===== config.mk =====
export PLATFORM = ihp-sg13g2
export DESIGN_NAME = spi_master
export DESIGN_NICKNAME = d
export VERILOG_FILES = /design/src/rtl/spi_master.sv
export SDC_FILE = /design/constraint.sdc
export NUM_CORES = 1
export LEC_CHECK = 0
export BUFFER_PORTS_ARGS = -buffer_cell sg13g2_buf_4
export CAP_MARGIN = 20
export CELL_PAD_IN_SITES_DETAIL_PLACEMENT = 1
export CELL_PAD_IN_SITES_GLOBAL_PLACEMENT = 1
export CORE_MARGIN = 17
export CORE_UTILIZATION = 35
export DETAILED_ROUTE_END_ITERATION = 10
export HOLD_SLACK_MARGIN = 0.03
export PLACE_DENSITY_LB_ADDON = 0.12
export SYNTH_ARGS = -nofsm -noshare
export SYNTH_HDL_FRONTEND = slang
export SYNTH_SLANG_ARGS = --single-unit

===== constraint.sdc =====
create_clock -name clk -period 1.58 [get_ports clk]
set_clock_uncertainty 0.1 [all_clocks]
set_input_delay 0.316 -clock clk [delete_from_list [all_inputs] [get_ports clk]]
set_output_delay 0.316 -clock clk [all_outputs]
set_load 0.02 [all_outputs]

===== src/rtl/spi_master.sv =====
// Single-byte SPI master, mode 0, MSB first. All SPI timing comes from a
// HALF_PERIOD-cycle divider on the system clock; one IDLE cycle separates frames.
module spi_master #(
  parameter int HALF_PERIOD = 4
) (
  input  logic       clk,
  input  logic       rst,
  input  logic       start,
  input  logic [7:0] tx_data,
  output logic       cs,
  output logic       sclk,
  output logic       mosi,
  input  logic       miso,
  output logic [7:0] rx_data,
  output logic       busy,
  output logic       done
);

  localparam int            CW   = $clog2(HALF_PERIOD + 1);
  localparam logic [CW-1:0] LAST = CW'(HALF_PERIOD - 1);

  typedef enum logic [2:0] {IDLE, SETUP, SCLK_HI, SCLK_LO, HOLD, GAP} state_t;

  state_t        state, state_nxt;
  logic [CW-1:0] cnt;
  logic [2:0]    bit_cnt;
  logic [7:0]    tx_sr, rx_sr;
  logic          half_end;

  assign half_end = (cnt == LAST);

  always_ff @(posedge clk or posedge rst) begin
    if (rst) state <= IDLE;
    else     state <= state_nxt;
  end

  always_comb begin
    state_nxt = state;
    case (state)
      IDLE:    if (start)    state_nxt = SETUP;
      SETUP:   if (half_end) state_nxt = SCLK_HI;
      SCLK_HI: if (half_end) state_nxt = SCLK_LO;
      SCLK_LO: if (half_end) state_nxt = (bit_cnt == 3'd7) ? HOLD : SCLK_HI;
      HOLD:    if (half_end) state_nxt = GAP;
      GAP:     if (half_end) state_nxt = IDLE;
      default:               state_nxt = IDLE;
    endcase
  end

  // Pin outputs decode straight from state so cs/sclk/busy move together.
  assign cs   = (state == IDLE) || (state == GAP);
  assign sclk = (state == SCLK_HI);
  assign busy = (state != IDLE);
  assign mosi = tx_sr[7];

  always_ff @(posedge clk or posedge rst) begin
    if (rst) begin
      cnt     <= '0;
      bit_cnt <= '0;
      tx_sr   <= '0;
      rx_sr   <= '0;
      rx_data <= '0;
      done    <= 1'b0;
    end else begin
      done <= 1'b0;
      cnt  <= (state == IDLE || state_nxt != state) ? '0 : cnt + 1'b1;
      case (state)
        IDLE: if (start) begin
          tx_sr   <= tx_data;
          bit_cnt <= '0;
        end
        SCLK_HI: begin
          // miso sampled in the first high cycle; slave drove it a half-period earlier
          if (cnt == '0) rx_sr <= {rx_sr[6:0], miso};
          // next bit presented on the falling edge; bit 0 is held after the last one
          if (half_end && bit_cnt != 3'd7) tx_sr <= {tx_sr[6:0], 1'b0};
        end
        SCLK_LO: if (half_end && bit_cnt != 3'd7) bit_cnt <= bit_cnt + 3'd1;
        HOLD: if (half_end) begin
          rx_data <= rx_sr;
          done    <= 1'b1;
        end
        default: ;
      endcase
    end
  end

endmodule

# Word level (Yosys, flattened, before mapping)
# Index checks and enable logic that the tools add are counted.
[totals]
register_bits = 34
ram_bits = 0
memories = 0
rom_bits = 0
out_inout_bits = 13
input_bits = 12
latch_bits = 0
[classes]
n_reduce_logical = 12
n_bitwise = 0
add_sub_neg = 2
mux = 17
magnitude_cmp = 0
div_mod_pow = 0
eq_ne = 12
mul = 0
shifts = 0
[ops]
columns = ["operator", "count"]
rows = [
  ["3-bit 2-to-1 mux", 10],
  ["3-bit case mux with 6 select lines", 1],
  ["8-bit 2-to-1 mux", 2],
  ["8-bit case mux with 2 select lines", 1],
  ["3-bit by 2-bit == test with 1-bit output (second input constant)", 3],
  ["3-bit == test (second input constant)", 3],
  ["3-bit by 1-bit adder with 3-bit output (second input constant)", 2],
  ["3-bit logical NOT", 2],
  ["3-bit case mux with 2 select lines", 1],
  ["3-bit AND reduction", 2],
  ["2-bit != test (second input constant)", 2],
  ["2-bit AND reduction", 2],
  ["2-bit nonzero test", 2],
  ["3-bit by 1-bit == test with 1-bit output (second input constant)", 1],
  ["3-bit != test", 1],
  ["3-bit != test (second input constant)", 1],
  ["3-bit nonzero test", 1],
  ["1-bit logical OR", 2],
  ["1-bit 2-to-1 mux", 2],
  ["2-bit by 1-bit != test with 1-bit output (second input constant)", 1],
  ["1-bit logical AND", 1],
]

# Longest topological paths before layout
[depth]
word_depth = 7
mapped_depth = 6
depth_no_buf = 4

# Worst setup path after synthesis
# OpenSTA, ideal clock, no wires.
[synth_path]
path_kind = "register -> register"
start = "register state[2]"
end = "register rx_sr[1]"
period_less_slack_ns = 1.192
stages_incl_launch_ff = 7
required_time_ns = 1.358
path_slack_ns = 0.388
n_path_buf = 2
arrival_time_ns = 0.970
setup_time_ns = 0.122
path_cell_list = "dfrbpq_1 > buf_8 > nand2b_2 > nor2_1 > and2_1 > buf_2 > mux2_1"
[synth_between]
elab_chain_len = 2
[synth_rtl]
columns = ["item", "line_no", "rtl"]
rows = [
  ["from (decl)", "24", "state_t state, state_nxt;"],
  ["from (signal assigned)", "34", "else state <= state_nxt;"],
  ["3-bit by 2-bit == test with 1-bit output", "--", ""],
  ["via sclk", "11", "output logic sclk,"],
  ["2-bit AND reduction (no line)", "--", ""],
  ["to (signal assigned)", "74", "if (cnt == '0) rx_sr <= {rx_sr[6:0], miso};"],
  ["to (decl)", "27", "logic [7:0] tx_sr, rx_sr;"],
]
# The timed path passes the listed nets, and every way through them passes these cells.
# A chain may end at the register's enable or synchronous reset.

# Worst setup path in the final report
[layout_path]
start = "register state[1]"
end = "register tx_sr[5]"
[layout_between]
elab_chain_len = 3
word_cells_on_any_way = 7
cone_classes = "3 x eq/ne; 1 x mux; 3 x reduce/logical"
[layout_rtl]
columns = ["item", "line_no", "rtl"]
rows = [
  ["3-bit by 2-bit == test with 1-bit output / 3-bit logical NOT (equally long branches)", "67", "case (state)"],
  ["2-bit by 1-bit != test with 1-bit output (no line) (tied with other cells)", "--", ""],
  ["3-bit AND reduction (no line)", "--", ""],
  ["to (signal assigned)", "69", "tx_sr <= tx_data;"],
  ["to (signal assigned)", "76", "if (half_end && bit_cnt != 3'd7) tx_sr <= {tx_sr[6:0], 1'b0};"],
  ["to (decl)", "27", ""],
]
# Several ways; a longest one is shown, not always the timed one.

==> flow_summary.ini <==
[logic_synthesis]
yosysUniqueCellTypes = 27
yosysWarnings = 1
syn_area_per_cell_sq_um = 20.0
syn_nets = 151
synth_seq_cells = 34
netlist_area_sq_um = 2780
synth_area_leaders = dfrbpq_1 60%, mux2_1 11%, nor2_1 4.4%, a221oi_1 4.2%, inv_1 3.7%
synth_ff_type = dfrbpq_1
yosysMostFrequentCell = dfrbpq_1
ys_seq_area_share_pct = 59.8
syn_inst = 139
synth_common_cells = 34 x dfrbpq_1, 19 x inv_1, 17 x mux2_1, 17 x nor2_1, 8 x a221oi_1
synth_top_area_share_pct = 59.8
yosysTopAreaCell = dfrbpq_1

[routing]
ant_nets = 0
avgRoutedWirePerCell_microns = 25.3
via_count = 1060
wirelength_microns = 4620
viasPerCell = 5.79
first_pass_iters = 3
drtIter0Drc = 30
drc = 0

[min_path]
hold_class = in2reg

[finish]
fillCellCount = 531
area_growth_pct = 18.6
postLayoutCoreUtil_pct = 42.7
drive_above_1_share_pct = 21.3
diodes = 0
final_cell_area_sq_um = 3300
nets = 191
fin_cells = 183

[sta]
setup_ws_ns = 0.292
slew_headroom_pct = 88.5
fin_crit_sh_pct = 81.5
hold_ws_ns = 0.153
setup_violations = 0
setup_tns_ns = 0
hold_viol_final = 0
slew_violations = 0
drv_fanout = 0
rsz0062_at_grt = no
tightest_slew_ns = 0.287
finalCriticalPeriod_ns = 1.29
clock.fmax_mhz = 777

[cts]
clk_path_buf_depth = 2
h-tree-depth = 3
clk_pin_slew_worst_paths_ns = 0.04
cts_setup_buffers = 0
cts_sinks = 34
cts_hold_buffers = 0
cts_tree = done
cts-resized-gates = 0
clock_latency_ns = 0.22
cts_buffers = 9
clockRootBuffer = buf_4

[worst_setup_path]
path_delay_family = buffers and inverters
cp.arrival_ns = 1.27
crit_top_cell = buf_1
path_cells = buf_1 -> nor4_2 -> buf_1 -> a221oi_1
worst_setup_path_start_kind = flop
critical_path_peak_fanout = 8
criticalPathCategory = reg2reg
required_ns = 1.56
critPathBufInv = 2
cp-end-kind = flop
critPathMaxStageDelay_ns = 0.30
critPathSlowestCell = nor4_2

[floorplan]
core_region_area_sq_um = 7720
dieArea_sq_um = 15200
tap_cells = 0
io_pins = 25
die_w_microns = 123
start_util_pct = 36.1
die_h_microns = 123
row_count = 23

[status]
status = finished clean

[global_route]
grt_first_pass_wirelength_microns = 7790
grt_pass1_vias = 1250
grt_usage_pct = 4.58
antenna_found_initial = 0
grt-ovfl-total = 0
grt_max_degree = 9

[power_and_ir_drop]
vdd_drop_max_mv = 5.15
power_per_cell_area_nw_per_um2 = 824
p_total_mw = 2.72
cellLeakagePower_nw = 278

[placed_design]
dpl.cell_count = 168
pre_cts_slack_ns = 0.278
hpwl_microns = 3430
place_congestion = 0.478
placed_cell_area_sq_um = 3140
port_buffers = 24

[run]
maxCapViolCount = 0
## cell usage in the layout (no fill, tap or decap)
cell type / count
nor2b_1: 1
nor3_1: 6
and3_1: 1
nand2_1: 6
xnor2_1: 1
o21ai_1: 4
mux2_1: 17
and2_1: 2
inv_1: 25
dfrbpq_1: 34
a21oi_1: 5
buf_2: 3
nor4_1: 1
nand3b_1: 1
buf_4: 33
xor2_1: 1
a221oi_1: 8
a21o_1: 1
nand2b_2: 1
nand3_1: 1
nor2b_2: 1
nor2_1: 17
buf_1: 10
and4_1: 1
or4_1: 1
nor4_2: 1
## state kept, by name, summed over array words and instances, names as in the netlist
name	cells
cnt	3
tx_sr	8
bit_cnt	3
state	3
rx_sr	8
rx_data	8
done	1
## worst paths after layout
| path | slack (ns) | startpoint | endpoint | depth (start not counted) |
|---|---|---|---|---|
| min in group asynchronous | 0.31 | rst | rx_sr[4] | 2 |
| setup / recovery | 0.29 | state[1] | tx_sr[5] | 4 |
| hold / removal | 0.15 | tx_data[0] | tx_sr[0] | 3 |
| max in group asynchronous | 0.69 | rst | bit_cnt[2] | 4 |
| setup reg to reg | 0.29 | state[1] | tx_sr[5] | 4 |
| hold reg to reg | 0.20 | tx_sr[0] | tx_sr[0] | 2 |
## cell families after synthesis
kind of cell | Yosys count | share of synthesized area [%]
compound gates | 18 | 7.56
flops | 34 | 59.8
mux | 17 | 11.1
simple gates | 41 | 13.4
xor+xnor | 2 | 1.04
buf+inv | 27 | 7.11
## where the power goes
part / internal [mW] / switching, mW
clock network: 0.220 / 0.209
registers: 1.54 / 0.138
logic: 0.311 / 0.304
## final cells by class
type | count | area (sq um) | area share [%]
inverters | 19 | 103 | 3.13
clock inverters | 6 | 32.7 | 0.990
clock buffers | 9 | 131 | 3.96
multi-input cells | 78 | 920 | 27.9
repair buffers | 37 | 448 | 13.6
flip-flops and latches | 34 | 1670 | 50.5
## worst reg2reg max path, stage by stage (launching register included)
cell,delay (ns)
dfrbpq_1,0.23
buf_1,0.15
nor4_2,0.30
buf_1,0.24
a221oi_1,0.13
## layer usage
layer / part of all wire, % / vias up / wire length [microns] / track usage [%]
Metal3: 44 / 2 / 2040 / 7.00
Metal2: 56 / 479 / 2570 / 12.0
Metal1: - / 579 / - / -
Metal4: 0.11 / 0 / 5 / 0
Metal5: 0 / - / 0 / 0
Power figures use the tool's default switching activity.
